--- src/rtl/sr04_pkg.sv ---
// Shared types and 50 MHz default timing for the SR04 echo responder.
package sr04_pkg;

  typedef enum logic [2:0] {
    IDLE,
    TRIG_HI,
    BURST,
    ECHO,
    HOLDOFF
  } sr04_state_e;

  localparam int unsigned CNT_W_DEF        = 24;
  localparam int unsigned MIN_TRIG_CYC_DEF = 500;
  localparam int unsigned BURST_CYC_DEF    = 10000;
  localparam int unsigned TIMEOUT_CYC_DEF  = 1900000;
  localparam int unsigned HOLDOFF_CYC_DEF  = 500000;

  // True when val can be held in a w-bit unsigned counter.
  function automatic bit fits_in(input longint unsigned val, input int unsigned w);
    return (w >= 64) || (val < (64'd1 << w));
  endfunction

endpackage

--- src/rtl/sr04_echo_responder_if.sv ---
// Trig/echo link between an echo-timing detector (master) and the responder (slave).
interface sr04_echo_responder_if
  import sr04_pkg::*;
#(
  parameter int unsigned CNT_W = CNT_W_DEF
);
  logic             trig;
  logic [CNT_W-1:0] echo_len;
  logic             echo;
  logic             busy;
  logic             trig_err;

  modport master (output trig, output echo_len, input echo, input busy, input trig_err);
  modport slave  (input trig, input echo_len, output echo, output busy, output trig_err);
endinterface

--- src/rtl/sr04_cycle_timer.sv ---
// Loadable down-counter shared by the burst, echo and holdoff phases.
// done is high during the last cycle of a loaded interval; the count parks at 0.
module sr04_cycle_timer #(
  parameter int unsigned CNT_W = 24
) (
  input  logic             clk,
  input  logic             rst,
  input  logic             start,
  input  logic [CNT_W-1:0] load_val,
  output logic             done
);
  logic [CNT_W-1:0] count_q;

  always_ff @(posedge clk) begin
    if (rst) begin
      count_q <= '0;
    end else if (start) begin
      count_q <= load_val;
    end else if (count_q != '0) begin
      count_q <= count_q - CNT_W'(1);
    end
  end

  assign done = (count_q == CNT_W'(1));
endmodule

--- src/rtl/sr04_echo_responder.sv ---
// Synthesizable SR04 ultrasonic sensor stand-in: trig in, echo of programmed width out.
// Define SR04_TRIG_SYNC_EN to pass trig through a 2-flop synchronizer (adds 2 cycles latency).
//
// state   | meaning
// IDLE    | waiting for trig rising (trig must be seen low first after a shot)
// TRIG_HI | measuring trig high time
// BURST   | fixed delay from accepted trig fall to echo rise
// ECHO    | echo high for the latched width
// HOLDOFF | dead time before a new trig is accepted
module sr04_echo_responder
  import sr04_pkg::*;
#(
  parameter int unsigned CNT_W        = CNT_W_DEF,
  parameter int unsigned MIN_TRIG_CYC = MIN_TRIG_CYC_DEF,
  parameter int unsigned BURST_CYC    = BURST_CYC_DEF,
  parameter int unsigned TIMEOUT_CYC  = TIMEOUT_CYC_DEF,
  parameter int unsigned HOLDOFF_CYC  = HOLDOFF_CYC_DEF
) (
  input logic                  clk,
  input logic                  rst,
  sr04_echo_responder_if.slave bus
);

  if (!fits_in(64'(MIN_TRIG_CYC), CNT_W) || !fits_in(64'(BURST_CYC), CNT_W) ||
      !fits_in(64'(TIMEOUT_CYC), CNT_W) || !fits_in(64'(HOLDOFF_CYC), CNT_W)) begin : g_bad_param
    $error("sr04_echo_responder: a timing parameter does not fit in CNT_W bits");
  end

  localparam logic [CNT_W-1:0] MIN_C = CNT_W'(MIN_TRIG_CYC);
  localparam logic [CNT_W-1:0] BST_C = CNT_W'(BURST_CYC);
  localparam logic [CNT_W-1:0] TMO_C = CNT_W'(TIMEOUT_CYC);
  localparam logic [CNT_W-1:0] HLD_C = CNT_W'(HOLDOFF_CYC);

  logic trig_s;

`ifdef SR04_TRIG_SYNC_EN
  logic [1:0] sync_q;

  always_ff @(posedge clk) begin
    if (rst) sync_q <= '0;
    else     sync_q <= {sync_q[0], bus.trig};
  end

  assign trig_s = sync_q[1];
`else
  assign trig_s = bus.trig;
`endif

  sr04_state_e      state_q, state_d;
  logic             echo_q, echo_d;
  logic             busy_q, busy_d;
  logic             err_q, err_d;
  logic             armed_q, armed_d;
  logic [CNT_W-1:0] len_q, len_d;
  logic [CNT_W-1:0] tcnt_q, tcnt_d;
  logic             tmr_start;
  logic [CNT_W-1:0] tmr_load;
  logic             tmr_done;
  logic [CNT_W-1:0] len_eff;

  // Zero or an over-range width both mean "no object" and give the timeout width.
  assign len_eff = (bus.echo_len == '0 || bus.echo_len > TMO_C) ? TMO_C : bus.echo_len;

  sr04_cycle_timer #(.CNT_W(CNT_W)) u_timer (
    .clk      (clk),
    .rst      (rst),
    .start    (tmr_start),
    .load_val (tmr_load),
    .done     (tmr_done)
  );

  always_ff @(posedge clk) begin
    if (rst) begin
      state_q <= IDLE;
      echo_q  <= 1'b0;
      busy_q  <= 1'b0;
      err_q   <= 1'b0;
      armed_q <= 1'b1;
      len_q   <= '0;
      tcnt_q  <= '0;
    end else begin
      state_q <= state_d;
      echo_q  <= echo_d;
      busy_q  <= busy_d;
      err_q   <= err_d;
      armed_q <= armed_d;
      len_q   <= len_d;
      tcnt_q  <= tcnt_d;
    end
  end

  always_comb begin
    state_d   = state_q;
    echo_d    = echo_q;
    busy_d    = busy_q;
    err_d     = 1'b0;
    armed_d   = ~trig_s;
    len_d     = len_q;
    tcnt_d    = tcnt_q;
    tmr_start = 1'b0;
    tmr_load  = '0;

    case (state_q)
      IDLE: begin
        armed_d = armed_q | ~trig_s;
        if (trig_s && armed_q) begin
          state_d = TRIG_HI;
          tcnt_d  = CNT_W'(1);
        end
      end

      TRIG_HI: begin
        if (trig_s) begin
          if (tcnt_q < MIN_C) tcnt_d = tcnt_q + CNT_W'(1);
        end else begin
          tcnt_d = '0;
          if (tcnt_q >= MIN_C) begin
            busy_d    = 1'b1;
            len_d     = len_eff;
            tmr_start = 1'b1;
            if (BST_C == '0) begin
              state_d  = ECHO;
              echo_d   = 1'b1;
              tmr_load = len_eff;
            end else begin
              state_d  = BURST;
              tmr_load = BST_C;
            end
          end else begin
            state_d = IDLE;
            err_d   = 1'b1;
          end
        end
      end

      BURST: begin
        if (tmr_done) begin
          state_d   = ECHO;
          echo_d    = 1'b1;
          tmr_start = 1'b1;
          tmr_load  = len_q;
        end
      end

      ECHO: begin
        if (tmr_done) begin
          echo_d = 1'b0;
          if (HLD_C == '0) begin
            state_d = IDLE;
            busy_d  = 1'b0;
          end else begin
            state_d   = HOLDOFF;
            tmr_start = 1'b1;
            tmr_load  = HLD_C;
          end
        end
      end

      HOLDOFF: begin
        if (tmr_done) begin
          state_d = IDLE;
          busy_d  = 1'b0;
        end
      end

      default: begin
        state_d = IDLE;
        echo_d  = 1'b0;
        busy_d  = 1'b0;
      end
    endcase
  end

  assign bus.echo     = echo_q;
  assign bus.busy     = busy_q;
  assign bus.trig_err = err_q;

endmodule
--- src/flat_wrapper.sv ---
// flat-port wrapper written by rule: the top's interface ports become plain ports
module sr04_echo_responder_flat import sr04_pkg::*;
#(
  parameter int unsigned CNT_W        = CNT_W_DEF,
  parameter int unsigned MIN_TRIG_CYC = MIN_TRIG_CYC_DEF,
  parameter int unsigned BURST_CYC    = BURST_CYC_DEF,
  parameter int unsigned TIMEOUT_CYC  = TIMEOUT_CYC_DEF,
  parameter int unsigned HOLDOFF_CYC  = HOLDOFF_CYC_DEF
)
  (clk, rst, bus_trig, bus_echo_len, bus_echo, bus_busy, bus_trig_err);
  sr04_echo_responder_if #(.CNT_W(CNT_W)) bus_i ();
  input logic clk;
  input logic rst;
  input wire logic [$bits(bus_i.trig)-1:0] bus_trig;
  input wire logic [$bits(bus_i.echo_len)-1:0] bus_echo_len;
  output wire logic [$bits(bus_i.echo)-1:0] bus_echo;
  output wire logic [$bits(bus_i.busy)-1:0] bus_busy;
  output wire logic [$bits(bus_i.trig_err)-1:0] bus_trig_err;
  assign bus_i.trig = bus_trig;
  assign bus_i.echo_len = bus_echo_len;
  assign bus_echo = bus_i.echo;
  assign bus_busy = bus_i.busy;
  assign bus_trig_err = bus_i.trig_err;
  sr04_echo_responder #(.CNT_W(CNT_W), .MIN_TRIG_CYC(MIN_TRIG_CYC), .BURST_CYC(BURST_CYC), .TIMEOUT_CYC(TIMEOUT_CYC), .HOLDOFF_CYC(HOLDOFF_CYC)) u_core (.clk(clk), .rst(rst), .bus(bus_i));
endmodule
--- config.mk ---
export PLATFORM = asap7
export DESIGN_NAME = sr04_echo_responder_flat
export DESIGN_NICKNAME = d
export VERILOG_FILES = /design/src/rtl/sr04_pkg.sv /design/src/rtl/sr04_echo_responder_if.sv /design/src/rtl/sr04_cycle_timer.sv /design/src/rtl/sr04_echo_responder.sv /design/src/flat_wrapper.sv
export SDC_FILE = /design/constraint.sdc
export NUM_CORES = 1
export LEC_CHECK = 0
export ABC_AREA = 1
export BUFFER_PORTS_ARGS = -buffer_cell BUFx2_ASAP7_75t_R
export CORE_ASPECT_RATIO = 0.5
export CORE_MARGIN = 1.5
export CORE_UTILIZATION = 50
export CORNER = WC
export DETAILED_ROUTE_END_ITERATION = 12
export PLACE_DENSITY = 0.69
export SLEW_MARGIN = 5
export SYNTH_ARGS = -nofsm -noshare
export SYNTH_HDL_FRONTEND = slang
export SYNTH_SLANG_ARGS = --single-unit
--- constraint.sdc ---
# times in ps, capacitances in fF
create_clock -name clk -period 540 [get_ports clk]
set_clock_uncertainty 10 [all_clocks]
set_input_delay 27 -clock clk [delete_from_list [all_inputs] [get_ports clk]]
set_output_delay 27 -clock clk [all_outputs]
set_load 1 [all_outputs]
--- asap7_excerpts/config.mk ---
# Excerpt of asap7/config.mk
# A value set with ?= is a default, which the design's own settings replace.
export DONT_USE_CELLS          = *x1p*_ASAP7* *xp*_ASAP7*
export DONT_USE_CELLS          += SDF* ICG*
export PLACE_DENSITY ?= 0.60
export MIN_ROUTING_LAYER       ?= M2
export MIN_CLK_ROUTING_LAYER   ?= M4
export MAX_ROUTING_LAYER       ?= M7
--- asap7_excerpts/tech.lef ---
# Excerpt of asap7/lef/asap7_tech_1x_201209.lef
LAYER M2
  TYPE ROUTING ;
  DIRECTION HORIZONTAL ;
  WIDTH 0.018 ;
  PITCH 0.045 0.036 ;
END M2
LAYER M3
  TYPE ROUTING ;
  DIRECTION VERTICAL ;
  PITCH 0.036 ;
  WIDTH 0.018 ;
END M3
LAYER M4
  TYPE ROUTING ;
  DIRECTION HORIZONTAL ;
  PITCH 0.048 ;
  WIDTH 0.024 ;
END M4
LAYER M5
  TYPE ROUTING ;
  DIRECTION VERTICAL ;
  PITCH 0.048 ;
  WIDTH 0.024 ;
END M5
LAYER M6
  TYPE ROUTING ;
  DIRECTION HORIZONTAL ;
  PITCH 0.064 ;
  WIDTH 0.032 ;
END M6
LAYER M7
  TYPE ROUTING ;
  DIRECTION VERTICAL ;
  PITCH 0.064 ;
  WIDTH 0.032 ;
  TYPE ROUTING ;
  DIRECTION VERTICAL ;
END M7
# Excerpt of asap7/lef/asap7sc7p5t_28_R_1x_220121a.lef
SITE asap7sc7p5t
  CLASS CORE ;
  SIZE 0.054 BY 0.270 ;
END asap7sc7p5t
--- asap7_excerpts/setRC.tcl ---
# Excerpt of asap7/setRC.tcl
# Resistance in kohm and capacitance in fF, per um of wire. Final timing uses extracted values instead.
set_layer_rc -layer M2 -resistance 4.62311E-02 -capacitance 1.84542E-01
set_layer_rc -layer M3 -resistance 3.63251E-02 -capacitance 1.53955E-01
set_layer_rc -layer M4 -resistance 2.03083E-02 -capacitance 1.89434E-01
set_layer_rc -layer M5 -resistance 1.93005E-02 -capacitance 1.71593E-01
set_layer_rc -layer M6 -resistance 1.18619E-02 -capacitance 1.76146E-01
set_layer_rc -layer M7 -resistance 1.25311E-02 -capacitance 1.47030E-01
set_wire_rc -signal -resistance 3.23151E-02 -capacitance 1.73323E-01
set_wire_rc -clock -resistance 5.13971E-02 -capacitance 1.44549E-01
--- asap7_excerpts/cells.lib ---
/* An excerpt, not the whole library; the values are those that the flow read. It holds, for a
   selection of cell families, the type with the most total area after synthesis of run 1. Some
   cells of the worst setup path after synthesis of run 1 are included. Delay tables are given for
   some arcs of that path. All files have the units and conditions of the first. Other cells,
   attributes and tables are omitted. */
/* asap7/lib/NLDM/asap7sc7p5t_AO_RVT_SS_nldm_211120.lib.gz */
library (asap7sc7p5t_AO_RVT_SS_nldm_211120) {
  delay_model : table_lookup;
  capacitive_load_unit (1,ff);
  leakage_power_unit : "1pW";
  time_unit : "1ps";
  voltage_unit : "1V";
  nom_temperature : 100;
  nom_voltage : 0.63;
  operating_conditions (PVT_0P63V_100C) {
    process : 1;
    temperature : 100;
    voltage : 0.63;
  }
  cell (AOI21x1_ASAP7_75t_R) {
    area : 0.11664;
    leakage_power () {
      value : 1808.77;
    }
    pin (Y) {
      direction : output;
      function : "(!A1 * !B) + (!A2 * !B)";
    }
    pin (A1) {
      direction : input;
      capacitance : 1.02945;
    }
    pin (A2) {
      direction : input;
      capacitance : 0.885352;
    }
    pin (B) {
      direction : input;
      capacitance : 1.06635;
    }
  }
}
/* asap7/lib/NLDM/asap7sc7p5t_OA_RVT_SS_nldm_211120.lib.gz */
library (asap7sc7p5t_OA_RVT_SS_nldm_211120) {
  cell (OAI21x1_ASAP7_75t_R) {
    area : 0.11664;
    leakage_power () {
      value : 1909.21;
    }
    pin (Y) {
      direction : output;
      function : "(!A1 * !A2) + (!B)";
    }
    pin (A1) {
      direction : input;
      capacitance : 1.02824;
    }
    pin (A2) {
      direction : input;
      capacitance : 0.874367;
    }
    pin (B) {
      direction : input;
      capacitance : 1.16756;
    }
  }
}
/* asap7/lib/NLDM/asap7sc7p5t_SEQ_RVT_SS_nldm_220123.lib */
library (asap7sc7p5t_SEQ_RVT_SS_nldm_220123) {
  lu_table_template (delay_template_7x7) {
    variable_1 : input_net_transition;
    variable_2 : total_output_net_capacitance;
  }
  cell (DFFHQNx1_ASAP7_75t_R) {
    area : 0.2916;
    leakage_power () {
      value : 3148.24;
    }
    pin (QN) {
      direction : output;
      function : "IQN";
      timing () {
        related_pin : "CLK";
        timing_sense : non_unate;
        timing_type : rising_edge;
        cell_fall (delay_template_7x7) {
          index_1 ("5, 10, 20, 40, 80, 160, 320");
          index_2 ("0.72, 1.44, 2.88, 5.76, 11.52, 23.04, 46.08");
          values ( \
            "68.9433, 77.2515, 90.3294, 109.369, 140.568, 197.644, 309.42", \
            "70.7562, 79.0601, 92.1511, 111.196, 142.39, 199.458, 311.233", \
            "74.375, 82.6789, 95.7604, 114.813, 145.952, 203.077, 314.854", \
            "81.2066, 89.5065, 102.591, 121.647, 152.842, 209.916, 321.694", \
            "91.8459, 100.137, 113.216, 132.27, 163.476, 220.554, 332.333", \
            "106.723, 115.02, 128.135, 147.19, 178.431, 235.508, 347.295", \
            "127.73, 135.986, 149.019, 168.13, 199.333, 256.593, 368.331" \
          );
        }
      }
    }
    pin (CLK) {
      direction : input;
      capacitance : 0.446638;
    }
    pin (D) {
      direction : input;
      capacitance : 0.524726;
    }
    ff (IQN,IQNN) {
      clocked_on : "CLK";
      next_state : "!D";
    }
  }
}
/* asap7/lib/NLDM/asap7sc7p5t_SIMPLE_RVT_SS_nldm_211120.lib.gz */
library (asap7sc7p5t_SIMPLE_RVT_SS_nldm_211120) {
  lu_table_template (delay_template_7x7_x1) {
    variable_1 : input_net_transition;
    variable_2 : total_output_net_capacitance;
  }
  cell (AND3x2_ASAP7_75t_R) {
    area : 0.10206;
    pin (Y) {
      direction : output;
      function : "(A * B * C)";
      timing () {
        related_pin : "C";
        timing_sense : positive_unate;
        timing_type : combinational;
        cell_rise (delay_template_7x7_x1) {
          index_1 ("5, 10, 20, 40, 80, 160, 320");
          index_2 ("1.44, 2.88, 5.76, 11.52, 23.04, 46.08, 92.16");
          values ( \
            "41.4603, 48.089, 59.1621, 78.7857, 116.233, 190.245, 337.879", \
            "42.6967, 49.3225, 60.3982, 80.0486, 117.482, 191.49, 339.126", \
            "44.7684, 51.4141, 62.4758, 82.1349, 119.569, 193.587, 341.222", \
            "48.6515, 55.1477, 66.2, 85.834, 123.251, 197.257, 344.883", \
            "55.4782, 62.2038, 73.385, 93.1154, 130.547, 204.577, 352.228", \
            "65.8791, 73.0677, 84.5083, 104.523, 142.3, 216.391, 364", \
            "81.7896, 89.3917, 101.385, 121.826, 159.822, 234.174, 381.979" \
          );
        }
      }
    }
    pin (A) {
      direction : input;
      capacitance : 0.548068;
    }
    pin (B) {
      direction : input;
      capacitance : 0.509482;
    }
    pin (C) {
      direction : input;
      capacitance : 0.542222;
    }
  }
  cell (NAND2x1_ASAP7_75t_R) {
    area : 0.08748;
    leakage_power () {
      value : 1019.9;
    }
    pin (Y) {
      direction : output;
      function : "(!A) + (!B)";
    }
    pin (A) {
      direction : input;
      capacitance : 0.924899;
    }
    pin (B) {
      direction : input;
      capacitance : 0.924444;
    }
  }
  cell (NOR2x1_ASAP7_75t_R) {
    area : 0.08748;
    leakage_power () {
      value : 1352.53;
    }
    pin (Y) {
      direction : output;
      function : "(!A * !B)";
    }
    pin (A) {
      direction : input;
      capacitance : 0.940205;
    }
    pin (B) {
      direction : input;
      capacitance : 0.955654;
    }
  }
}
Cells and area after synthesis of run 1, for the excerpt's cell types
{ "synth_cell_usage": {"columns": ["cell_type", "count", "area_um2"], "rows": [
  ["DFFHQNx1", 76, 22.162],
  ["AOI21x1", 47, 5.482],
  ["NOR2x1", 54, 4.724],
  ["NAND2x1", 40, 3.499],
  ["OAI21x1", 27, 3.149],
  ["AND3x2", 2, 0.204],
  ["other types (27)", 280, 27.877],
  ["all cells", 526, 67.097]
]} }

Slew, load and delay along the worst setup path after synthesis of run 1
Ideal clock, no wire load.
{ "synth_launch": {"path_kind": "flip-flop to flip-flop", "launch_clock_arrival_ps": 0.0} }
{ "synth_path_arcs": {"columns": ["cell_type", "arc", "edges", "input_slew_ps", "load_cap_fF", "cell_delay_ps", "t_out_ps"], "rows": [
  ["DFFHQNx1", "CLK -> QN", "rise -> fall", 0.0, 4.78, 101.1, 101.1],
  ["NAND2x2", "A -> Y", "fall -> rise", 72.5, 3.29, 43.3, 144.4],
  ["NOR2x2", "B -> Y", "rise -> fall", 48.5, 5.27, 35.3, 179.7],
  ["NAND2x2", "B -> Y", "fall -> rise", 39.9, 4.69, 35.7, 215.4],
  ["NOR2x2", "B -> Y", "rise -> fall", 47.7, 5.74, 36.4, 251.8],
  ["AND2x2", "B -> Y", "fall -> fall", 39.5, 0.50, 37.7, 289.5],
  ["AND3x1", "C -> Y", "fall -> fall", 11.2, 1.12, 26.6, 316.1],
  ["BUFx6f", "A -> Y", "fall -> fall", 17.1, 11.38, 36.6, 352.8],
  ["INVx11", "A -> Y", "fall -> rise", 26.2, 9.25, 17.5, 370.3],
  ["AND3x2", "C -> Y", "rise -> rise", 20.3, 0.52, 40.6, 410.9]
]} }
{ "synth_capture": {"arrival_ps": 410.9, "required_ps": 500.9, "path_slack_ps": 90.0} }

==> Implementation_results.wiki, run 1 <==
{| class="wikitable"
! Metric !! Value
|-
| Peak per-stage delay on the critical path || 103 ps
|-
| Total wirelength of the detailed-routed design || 1155 um
|-
| Post-synthesis share of cell area spent on xor and xnor gates || 0.02868
|-
| Worst slew slack as a fraction of its limit || 0.2326
|-
| CTS clk-pin slew, worst paths || 37 ps
|-
| Register-to-register path setup slack || 44 ps
|-
| Largest cells by area after synthesis || DFFHQNx1_ASAP7_75t_R (33%), AOI21x1_ASAP7_75t_R (8.2%), NOR2x1_ASAP7_75t_R (7.0%)
|-
| Initial DRC count || 89
|-
| Die boundary width || 19.38 um
|-
| Cell chosen for the clock root || BUFx4_ASAP7_75t_R
|-
| Total half-perimeter wirelength after legalization and detailed placement || 847.4 um
|-
| Crit end category || flop
|-
| DR pass1 iterations || 3
|-
| Hold/Removal Path Class || primary input to flop
|-
| Number of hold violations in the final report || 0
|-
| Setup-failing EPs final || 0
|-
| Global-route wire length before repair || 1937 um
|-
| Average cell area after synthesis || 0.1276 um2
|-
| Total global routing overflow || 0
|-
| Transition time at the pin with the least slew margin || 245.6 ps
|-
| Number of buffer cells added on primary ports || 29
|-
| Post-route antenna net violation count || 0
|-
| Clock sink total || 76
|-
| Number of library cell types mapped by synthesis || 33
|-
| Cell type contributing the most total cell area after synthesis || DFFHQNx1_ASAP7_75t_R
|-
| Simple-gate area share of the yosys netlist || 0.3520
|-
| Via count of the first global-routing pass || 4,100
|-
| Cells traversed along the worst timing path || INVx2 -> NOR2x2 -> NAND2x2 -> NOR2x1 -> OAI21x1 -> BUFx5 -> INVx2 -> AOI21x1 -> AOI21x1
|-
| Maximum count of clock buffers along a single path || 2
|-
| Reg-to-reg startpoint || u_core.state_q[1]
|-
| Combined area of all synthesized cells || 67.10 um2
|-
| Critical path class || flop to flop
|-
| Source-to-sink clock delay at the later pin of the worst-skew pair || 93 ps
|-
| Seq/Total Area, Yosys || 0.3303
|-
| Min-Delay Endpoint || u_core.bus.echo
|-
| Die area || 216.9 um2
|-
| Power density cells || 7596 nW/um2
|-
| Share of async-settable or async-resettable flops after synthesis || 0
|-
| Hold Path Cell Cnt || 3
|-
| I/O pin total || 30
|-
| Total Routing Usage GR || 0.06733
|-
| Initial standard-cell utilization of the core || 0.5237
|-
| Clock tree from TritonCTS || built
|-
| Global routing's busiest layer || M2
|-
| Largest net degree at the start of global routing || 42
|-
| Worst endpoint data arrival time || 554 ps
|-
| DRC violation count after routing || 0
|-
| Final-layout setup total negative slack || 0 ps
|-
| Die height || 11.19 um
|-
| Growth of design area from synthesis to finish || 12.89%
|-
| Highest net fanout along the worst path || 37
|-
| Post-CTS setup repair buffer count || 0
|-
| Combinational share of power || 0.503
|-
| Number of vias in the routed layout || 4,315
|-
| Compound-cell area share of the yosys netlist || 0.2090
|-
| Total count of max-transition violations in the final report || 0
|-
| Gate Count Post-Synth || 526
|-
| Leakage || 916.4 nW
|-
| GR M4 Demand/Resource || 0.02232
|-
| Placer Congestion || 0.5560
|-
| Min Clock Period, post-route || 496.2 ps
|-
| FF-to-FF path depth || 9
|-
| Switching Power || 0.2349 mW
|-
| Count leader, synth || DFFHQNx1_ASAP7_75t_R
|-
| Max-cap violations || 0
|-
| Clock buffers created by TritonCTS || 9
|-
| Commonest register cell after synthesis || DFFHQNx1_ASAP7_75t_R
|-
| Outcome || completed
|-
| Proportion of total power due to net switching || 0.4083
|-
| Synth top cells by count || DFFHQNx1_ASAP7_75t_R (76), INVx1_ASAP7_75t_R (64), NOR2x1_ASAP7_75t_R (54)
|-
| Count of standard-cell rows || 29
|-
| M2 Use GR || 0.1594
|-
| Post-synthesis adder-cell area fraction || 0
|-
| RSZ-0062 raised after global routing || false
|-
| Worst supply voltage drop on vdd || 2.584 mV
|-
| M3 demand-to-capacity share in global routing || 0.1324
|-
| Core Box Area || 128.1 um2
|-
| Combinational family with the most area after synthesis || simple AND/OR/NAND/NOR gates
|-
| Required time of the critical path || 598 ps
|-
| Pint || 0.3395 mW
|-
| Final Net Count || 634
|-
| Inserted Diodes || 0
|-
| Final clock period utilization by the worst path || 0.9189
|-
| H-tree level count || 3
|-
| Via-to-Cell Ratio || 6.440
|-
| Final core utilization || 0.5912
|-
| Area share of the largest cell type after synthesis || 0.3303
|-
| R2r endpoint || u_core.u_timer.count_q[10]
|-
| Number of storage elements in the synthesis netlist || 76
|-
| Worst min-delay path startpoint || rst
|-
| Clock power share || 0.184
|-
| Share of total power in sequential cells || 0.314
|-
| Ys Warns || 1
|-
| Kind of launch point of the worst setup path || flop
|-
| CP max stage cell || DFFHQNx1_ASAP7_75t_R
|-
| Share of layout cells above drive strength 1 || 0.3105
|-
| Syn nets || 553
|-
| Routed wirelength normalized by instance count || 1.724 um
|-
| Top achievable clock speed || 2.015 GHz
|}
## worst max path at each step
stage	start	to
final	u_core.state_q[1]	u_core.u_timer.count_q[10]
after floorplan	u_core.u_timer.count_q[0]	u_core.u_timer.count_q[11]
after detailed placement	u_core.state_q[1]	u_core.u_timer.count_q[10]
after global placement	u_core.state_q[1]	u_core.u_timer.count_q[10]
after global routing	u_core.state_q[1]	u_core.u_timer.count_q[10]
after CTS	u_core.state_q[1]	u_core.u_timer.count_q[10]
## placed cells by master, fill, tap and decap left out, drive strengths merged
| cell | instances |
|---|---|
| BUF | 102 |
| DFFHQN | 76 |
| INV | 76 |
| NOR2 | 70 |
| NAND2 | 54 |
| AOI21 | 47 |
| AO21 | 34 |
| OAI21 | 27 |
| AND3 | 27 |
| AND2 | 23 |
| NAND3 | 21 |
| OR3 | 8 |
| NOR3 | 8 |
| AND4 | 7 |
| OA21 | 6 |
| XNOR2 | 6 |
| XOR2 | 6 |
| AOI211 | 5 |
| AOI22 | 5 |
| OR4 | 2 |
| OR2 | 1 |
| AOI221 | 1 |
## sequential cells by signal (all words and copies together) (netlist names)
| name | flops |
|---|---|
| u_core.u_timer.count_q | 24 |
| u_core.armed_q | 1 |
| u_core.bus.echo | 1 |
| u_core.state_q | 3 |
| u_core.tcnt_q | 24 |
| u_core.bus.trig_err | 1 |
| u_core.len_q | 21 |
| u_core.bus.busy | 1 |
## per-layer routing
layer / part of all wire / routed length [um] / vias up
M1: - / - / 1868
M2: 0.45 / 523 / 2311
M3: 0.47 / 545 / 128
M4: 0.066 / 76 / 8
M5: 0.0087 / 10 / 0
M6: 0 / 0 / 0
M7: 0 / 0 / -
## repair_timing
item,4_1_cts,5_1_grt
hold buffers,45,0
hold endpoints to repair,24,0
resized for setup,0,0
## cells by family after synthesis
family / after synthesis
AND/OR/NAND/NOR: 221
flip-flops: 76
XOR/XNOR: 12
AO/OA/AOI/OAI: 125
buffers and inverters: 92
## through the flow
| step | total power, mW | cells | worst slack (ps) | hold WS (ps) | cell area, um2 |
|---|---|---|---|---|---|
| CTS | 0.5770 | 670 | 43.71 | 2.988 | 75.74 |
| finish | 0.5754 | 670 | 43.82 | 10.72 | 75.74 |
| detailed placement | 0.4708 | 609 | 51.75 | 63.14 | 70.25 |
| global placement | 0.4691 | 609 | 52.52 | 62.65 | 70.25 |
| global route | 0.5946 | 670 | 21.42 | 4.556 | 75.74 |
| floorplan | 0.4434 | 526 | 90.03 | 29.18 | 67.10 |
## power groups by stage
stage                     Clock [mW]  Combinational (mW)  Sequential (mW)
final                          0.106               0.289            0.180
after global routing           0.111               0.302            0.182
after CTS                      0.107               0.290            0.181
after detailed placement           0               0.284            0.186
after global placement             0               0.283            0.186
after floorplan                    0               0.257            0.187
## critical path: cells and delay by family (launching register included)
family / cells / cell delay [ps]
buf+inv: 3 / 178
simple gates: 3 / 81
flops: 1 / 103
compound gates: 3 / 93
## cell type report
class,instances,area [um2]
Fill cell,693,52.37
Multi-Input combinational cell,358,39.57
Sequential cell,76,22.16
Timing Repair Buffer,89,6.619
Inverter,73,3.485
Clock buffer,13,1.939
Tap cell,58,1.691
Clock inverter,3,0.2770
Power figures use the tool's default switching activity.
==> run 2: changes to the inputs <==
Settings changed: CORE_UTILIZATION 50 to 51, PLACE_DENSITY 0.69 to 0.7.
==> run 2 against run 1 <==
  * First-iteration DRC count increased by 10%
  * Die area shrank 1.5%
  * Sequential power hardly changed
  * Design area down 0.40%
  * Global-route usage rose by 0.25 points
  * Total power is 2.9% lower
  * Count of clock-buffer cells in the layout up 1
  * Fmax increased by 0.24%
  * Critical path depth did not move
  * Largest power group unchanged
  * Sequential share of layout area grew 0.12 points
==> Implementation_results.wiki, run 2 (synthesis gave the netlist of run 1 again) <==
{| class="wikitable"
! Metric !! Value
|-
| Cell chosen for the clock root || BUFx4_ASAP7_75t_R
|-
| Top achievable clock speed || 2.020 GHz (+0.24%)
|-
| Max-cap violations || 0 (unchanged)
|-
| Min Clock Period, post-route || 495.0 ps (-1.194 ps)
|-
| CTS clk-pin slew, worst paths || 38 ps (about the same)
|-
| Tightest hold margin || 14.62 ps (+3.908 ps)
|-
| DRC violation count after routing || 0 (unchanged)
|-
| Global-route wire length before repair || 1929 um (-0.41%)
|-
| Clock sink total || 76 (unchanged)
|-
| Cells traversed along the worst timing path || INVx2 -> NOR2x2 -> NAND2x2 -> NOR2x1 -> OAI21x1 -> BUFx5 -> INVx2 -> BUFx2 -> AOI21x1
|-
| Final Net Count || 634 (unchanged)
|-
| H-tree level count || 3 (unchanged)
|-
| Inserted Diodes || 0 (unchanged)
|-
| Critical path class || flop to flop
|-
| Share of layout cells above drive strength 1 || 0.3105 (unchanged)
|-
| Worst slew slack as a fraction of its limit || 0.2108 (-0.02171)
|-
| Worst supply voltage drop on vdd || 2.751 mV (+6.5%)
|-
| Clock power share || 0.162 (-0.022)
|-
| Post-CTS setup repair buffer count || 0 (unchanged)
|-
| Filler Cells Inserted || 659 (-4.9%)
|-
| Worst min-delay path startpoint || bus_echo_len[7]
|-
| DR pass1 iterations || 2 (-1)
|-
| Clock buffers created by TritonCTS || 9 (unchanged)
|-
| Commonest non-fill, non-tap cells in the layout || BUFx2_ASAP7_75t_R (84), DFFHQNx1_ASAP7_75t_R (76), INVx1_ASAP7_75t_R (64)
|-
| Peak per-stage delay on the critical path || 104 ps (about the same)
|-
| Power density cells || 7404 nW/um2 (-2.5%)
|-
| Setup-failing EPs final || 0 (unchanged)
|-
| Count of standard-cell rows || 29 (unchanged)
|-
| Proportion of total power due to net switching || 0.4144 (+0.006096)
|-
| Growth of design area from synthesis to finish || 12.43%
|-
| Final clock period utilization by the worst path || 0.9166 (-0.002211)
|-
| Source-to-sink clock delay at the later pin of the worst-skew pair || 93 ps (about the same)
|-
| Die area || 213.6 um2 (-1.5%)
|-
| Outcome || completed
|-
| Switching Power || 0.2315 mW (-1.5%)
|-
| Routed wirelength normalized by instance count || 1.767 um (+2.5%)
|-
| Number of vias in the routed layout || 4,524 (+4.8%)
|-
| Clock tree from TritonCTS || built
|-
| Required time of the critical path || 601 ps (+3 ps)
|-
| Transition time at the pin with the least slew margin || 252.5 ps (+6.948 ps)
|-
| Initial standard-cell utilization of the core || 0.5290 (+0.005235)
|-
| Number of buffer cells added on primary ports || 29 (unchanged)
|-
| Biggest registers after layout || u_core.tcnt_q x24, u_core.u_timer.count_q x24, u_core.len_q x21
|-
| Largest net degree at the start of global routing || 42 (unchanged)
|-
| I/O pin total || 30 (unchanged)
|-
| Total count of max-transition violations in the final report || 0 (unchanged)
|-
| Total Routing Usage GR || 0.06978 (+0.002457)
|-
| Maximum count of clock buffers along a single path || 2 (unchanged)
|-
| Reg-to-reg startpoint || u_core.state_q[1]
|-
| Final-layout setup total negative slack || 0 ps (unchanged)
|-
| Worst setup path startpoint || u_core.state_q[1]
|-
| Total wirelength of the detailed-routed design || 1184 um (+2.5%)
|-
| Number of hold violations in the final report || 0 (unchanged)
|-
| Placer Congestion || 0.5534 (-0.47%)
|-
| Worst endpoint data arrival time || 556 ps (about the same)
|-
| Die height || 11.11 um (-0.71%)
|-
| Die boundary width || 19.22 um (-0.83%)
|-
| Pint || 0.3261 mW (-3.9%)
|-
| CP max stage cell || DFFHQNx1_ASAP7_75t_R
|-
| RSZ-0062 raised after global routing || false
|-
| Crit end category || flop
|-
| Via count of the first global-routing pass || 4,116 (+0.39%)
|-
| Post-route antenna net violation count || 0 (unchanged)
|-
| Initial DRC count || 98 (+10%)
|-
| Leakage || 907.4 nW (-0.98%)
|-
| Highest net fanout along the worst path || 37 (unchanged)
|-
| Core Box Area || 126.8 um2 (-0.99%)
|-
| Kind of launch point of the worst setup path || flop
|-
| Via-to-Cell Ratio || 6.752 (+4.8%)
|-
| Share of total power in sequential cells || 0.325 (+0.011)
|-
| Register-to-register path setup slack || 45 ps (about the same)
|-
| Hold/Removal Path Class || primary input to flop
|-
| Total half-perimeter wirelength after legalization and detailed placement || 864.1 um (+2.0%)
|-
| Cell occurring most often along the worst timing path || INVx2_ASAP7_75t_R
|-
| Most common library cell in the layout ignoring fill and taps || BUFx2_ASAP7_75t_R
|-
| Combinational share of power || 0.514 (+0.011)
|-
| Total global routing overflow || 0 (unchanged)
|}
[run 2: path summary, 6_finish.rpt]
path | to | cells after the start
setup reg to reg | u_core.len_q[0] | 9
hold / removal | u_core.len_q[7] | 5
setup / recovery | u_core.len_q[0] | 9
hold reg to reg | u_core.bus.busy | 1
[run 2: per-layer routing]
| metal | routed length, um | share of wire | global-route usage |
|---|---|---|---|
| M2 | 519 | 0.44 | 0.1680 |
| M3 | 551 | 0.47 | 0.1316 |
| M4 | 78 | 0.066 | 0.02146 |
| M5 | 34 | 0.029 | 0.01811 |
| M6 | 0 | 0 | 0 |
| M7 | 0 | 0 | 0 |
[run 2: per-stage QoR]
| step | worst slack (ps) | instances | util | area, um2 | power [mW] |
|---|---|---|---|---|---|
| finish | 45.01 | 670 | 0.5947 | 75.44 | 0.5585 |
| global route | 28.14 | 670 | 0.5947 | 75.44 | 0.5773 |
| CTS | 48.18 | 670 | 0.5947 | 75.44 | 0.5599 |
| detailed placement | 49.49 | 608 | 0.5539 | 70.26 | 0.4690 |
| global placement | 55.95 | 608 | 0.5539 | 70.26 | 0.4688 |
| floorplan | 90.03 | 526 | - | 67.10 | 0.4434 |
[run 2: power groups by stage]
stage                     registers, mW  clock network [mW]  logic, mW
after global routing              0.182              0.0952      0.300
after floorplan                   0.187                   0      0.257
after CTS                         0.181              0.0912      0.287
after detailed placement          0.187                   0      0.282
final                             0.181              0.0902      0.287
after global placement            0.187                   0      0.282
[run 2: timing repair]
action,CTS,global route
resized for setup,0,0
hold endpoints to repair,25,0
hold buffers,46,0
setup endpoints to repair,0,0
[run 2: area by class of cell]
class	count	area, um2	area share
multi-input cells	358	39.57	0.5245
flip-flops and latches	76	22.16	0.2938
inverters	73	3.485	0.04619
well taps	58	1.691	0.02242
clock inverters	2	0.1458	0.001933
clock buffers	14	1.677	0.02223
repair buffers	89	6.707	0.08891
[run 2: worst max-delay path: cells and delay by family, from the launching register on]
kind,cells,cell delay (ps)
flops,1,104
compound gates,2,54
buf+inv,4,196
simple gates,3,92
==> run 3: changes to the inputs <==
Settings changed: CORE_ASPECT_RATIO 0.5 to 1.4.
Clock period 540 ps to 609 ps, I/O delays scaled along.
==> run 3 against run 2 <==
  * Critical path depth unchanged
  * Setup slack improved by 37 ps
  * Routed wire length decreased by 1.1%
  * Non-clock buffer count decreased by 11
==> Implementation_results.wiki, run 3 (synthesis gave the netlist of run 1 again) <==
{| class="wikitable"
! Metric !! Value
|-
| Maximum count of clock buffers along a single path || 2 (unchanged)
|-
| Clock buffers created by TritonCTS || 9 (unchanged)
|-
| Total global routing overflow || 0 (unchanged)
|-
| Routed wirelength normalized by instance count || 1.675 um (-5.2%)
|-
| Final clock period utilization by the worst path || 0.8656 (-0.05102)
|-
| Filler Cells Inserted || 674 (+2.3%)
|-
| Combinational share of power || 0.491 (-0.023)
|-
| Via-to-Cell Ratio || 6.144 (-9.0%)
|-
| Inserted Diodes || 0 (unchanged)
|-
| Final-layout setup total negative slack || 0 ps (unchanged)
|-
| Worst supply voltage drop on vdd || 2.721 mV (-1.1%)
|-
| Initial standard-cell utilization of the core || 0.5247 (-0.004281)
|-
| Post-route antenna net violation count || 0 (unchanged)
|-
| Share of total power in sequential cells || 0.317 (-0.008)
|-
| Placer Congestion || 0.5528 (-0.11%)
|-
| Leakage || 899.4 nW (-0.89%)
|-
| Largest net degree at the start of global routing || 42 (unchanged)
|-
| Critical path class || flop to flop
|-
| Cell family with the largest share of critical-path delay || buffers and inverters
|-
| Final cell area excluding filler cells || 76.22 um2 (+1.0%)
|-
| Initial DRC count || 47 (-52%)
|-
| Cell chosen for the clock root || BUFx4_ASAP7_75t_R
|-
| Share of layout cells above drive strength 1 || 0.2978 (-0.01262)
|-
| Highest net fanout along the worst path || 37 (unchanged)
|-
| DR pass1 iterations || 4 (+2)
|-
| Source-to-sink clock delay at the later pin of the worst-skew pair || 92 ps (about the same)
|-
| Number of hold violations in the final report || 0 (unchanged)
|-
| Growth of design area from synthesis to finish || 13.60%
|-
| Biggest registers after layout || u_core.tcnt_q x24, u_core.u_timer.count_q x24, u_core.len_q x21
|-
| Worst endpoint data arrival time || 603 ps (+48 ps)
|-
| Top achievable clock speed || 1.897 GHz (-6.1%)
|-
| Total half-perimeter wirelength after legalization and detailed placement || 900.9 um (+4.3%)
|-
| Required time of the critical path || 685 ps (+85 ps)
|-
| Core Box Area || 127.9 um2 (+0.82%)
|-
| Count of standard-cell rows || 49 (+69%)
|-
| Number of vias in the routed layout || 4,295 (-5.1%)
|-
| Proportion of total power due to net switching || 0.4019 (-0.01250)
|-
| DRC violation count after routing || 0 (unchanged)
|-
| Total count of max-transition violations in the final report || 0 (unchanged)
|-
| Hold/Removal Path Class || primary input to flop
|-
| Die height || 16.57 um (+49%)
|-
| RSZ-0062 raised after global routing || false
|-
| Total Routing Usage GR || 0.06975 (about the same)
|-
| Min Clock Period, post-route || 527.2 ps (+32.18 ps)
|-
| Pint || 0.3059 mW (-6.2%)
|-
| Peak per-stage delay on the critical path || 105 ps (about the same)
|-
| Setup-failing EPs final || 0 (unchanged)
|-
| Total wirelength of the detailed-routed design || 1171 um (-1.1%)
|-
| Number of buffer cells added on primary ports || 29 (unchanged)
|-
| CP max stage cell || BUFx3_ASAP7_75t_R
|-
| Die area || 210.3 um2 (-1.5%)
|-
| Max-cap violations || 0 (unchanged)
|-
| H-tree level count || 3 (unchanged)
|-
| Clock sink total || 76 (unchanged)
|-
| Final critical-path setup slack || 81.83 ps (+36.82 ps)
|-
| Clock tree from TritonCTS || built
|-
| I/O pin total || 30 (unchanged)
|-
| Worst slew slack as a fraction of its limit || 0.2858 (+0.07492)
|-
| Die boundary width || 12.69 um (-34%)
|-
| Power density cells || 6729 nW/um2 (-9.1%)
|-
| Area of placed instances || 70.65 um2 (+0.56%)
|-
| Cells traversed along the worst timing path || INVx2 -> NOR2x2 -> NAND2x2 -> NOR2x1 -> OAI21x1 -> BUFx3 -> INVx2 -> AOI21x1 -> AOI21x1
|-
| Kind of launch point of the worst setup path || flop
|-
| Placement-stage worst setup slack || 88.56 ps (+39.06 ps)
|-
| Transition time at the pin with the least slew margin || 228.6 ps (-23.97 ps)
|-
| Final core utilization || 0.5961 (+0.001342)
|-
| Final Total Pwr || 0.5129 mW (-8.2%)
|-
| Outcome || completed
|-
| Commonest non-fill, non-tap cells in the layout || BUFx2_ASAP7_75t_R (76), DFFHQNx1_ASAP7_75t_R (76), INVx1_ASAP7_75t_R (64)
|-
| Crit end category || flop
|-
| Final Net Count || 623 (-1.7%)
|-
| CTS clk-pin slew, worst paths || 36 ps (-3 ps)
|-
| Via count of the first global-routing pass || 4,221 (+2.6%)
|-
| Switching Power || 0.2062 mW (-11%)
|-
| Global-route wire length before repair || 1954 um (+1.3%)
|-
| Worst path buffer plus inverter count || 3 (-1)
|-
| Clock power share || 0.192 (+0.030)
|}
-- run 3: changes by cell type in the layout (fill, tap and decap cells not counted), sizes merged --
| cell | delta |
|---|---|
| BUF | -9 |
| INV | -2 |
-- run 3: path summary, 6_finish.rpt --
| check | from | to | slack (ps) | depth (start not counted) |
|---|---|---|---|---|
| hold reg to reg | u_core.bus.busy | u_core.bus.busy | 69 | 1 |
| setup reg to reg | u_core.state_q[1] | u_core.u_timer.count_q[10] | 82 | 9 |
| hold / removal | rst | u_core.bus.echo | 7 | 3 |
| setup / recovery | u_core.state_q[1] | u_core.u_timer.count_q[10] | 82 | 9 |
-- run 3: power by group through the flow --
stage | logic [mW] | clock network (mW) | registers [mW]
finish | 0.252 | 0.0985 | 0.162
global route | 0.264 | 0.102 | 0.163
CTS | 0.253 | 0.0988 | 0.163
detailed placement | 0.248 | 0 | 0.167
global placement | 0.246 | 0 | 0.167
floorplan | 0.228 | 0 | 0.166
-- run 3: cell type report --
| type | instances | area, um2 | area share |
|---|---|---|---|
| sequential | 76 | 22.16 | 0.2907 |
| timing repair buffer | 78 | 5.788 | 0.07594 |
| tap | 98 | 2.858 | 0.03749 |
| inverter | 73 | 3.485 | 0.04572 |
| clock buffer | 16 | 2.362 | 0.03099 |
| multi-input combinational | 358 | 39.57 | 0.5191 |
-- run 3: per-layer routing --
| metal | wire, um | track usage |
|---|---|---|
| M2 | 428 | 0.1345 |
| M3 | 664 | 0.1617 |
| M4 | 58 | 0.02071 |
| M5 | 19 | 0.01586 |
| M6 | 0 | 0 |
| M7 | 0 | 0 |
-- run 3: worst reg2reg max path, stage by stage (launching register included) --
cell and delay [ps]:
DFFHQNx1_ASAP7_75t_R 103, INVx2_ASAP7_75t_R 34, NOR2x2_ASAP7_75t_R 28, NAND2x2_ASAP7_75t_R 33, NOR2x1_ASAP7_75t_R 33, OAI21x1_ASAP7_75t_R 33, BUFx3_ASAP7_75t_R 105, INVx2_ASAP7_75t_R 87
AOI21x1_ASAP7_75t_R 37, AOI21x1_ASAP7_75t_R 19
-- run 3: metrics by stage --
stage	std cells	hold slack, ps
2_1_floorplan	526	32.63
3_3_place_gp	639	65.33
3_5_place_dp	639	66.25
4_1_cts	699	4.778
5_1_grt	699	4.459
6_report	699	6.541
-- run 3: repair_timing --
item                                   CTS  global route
setup endpoints to repair                0             0
hold buffers                            44             0
gates resized for setup                  0             0
setup buffers                            0             0
endpoints found under the hold margin   24             0
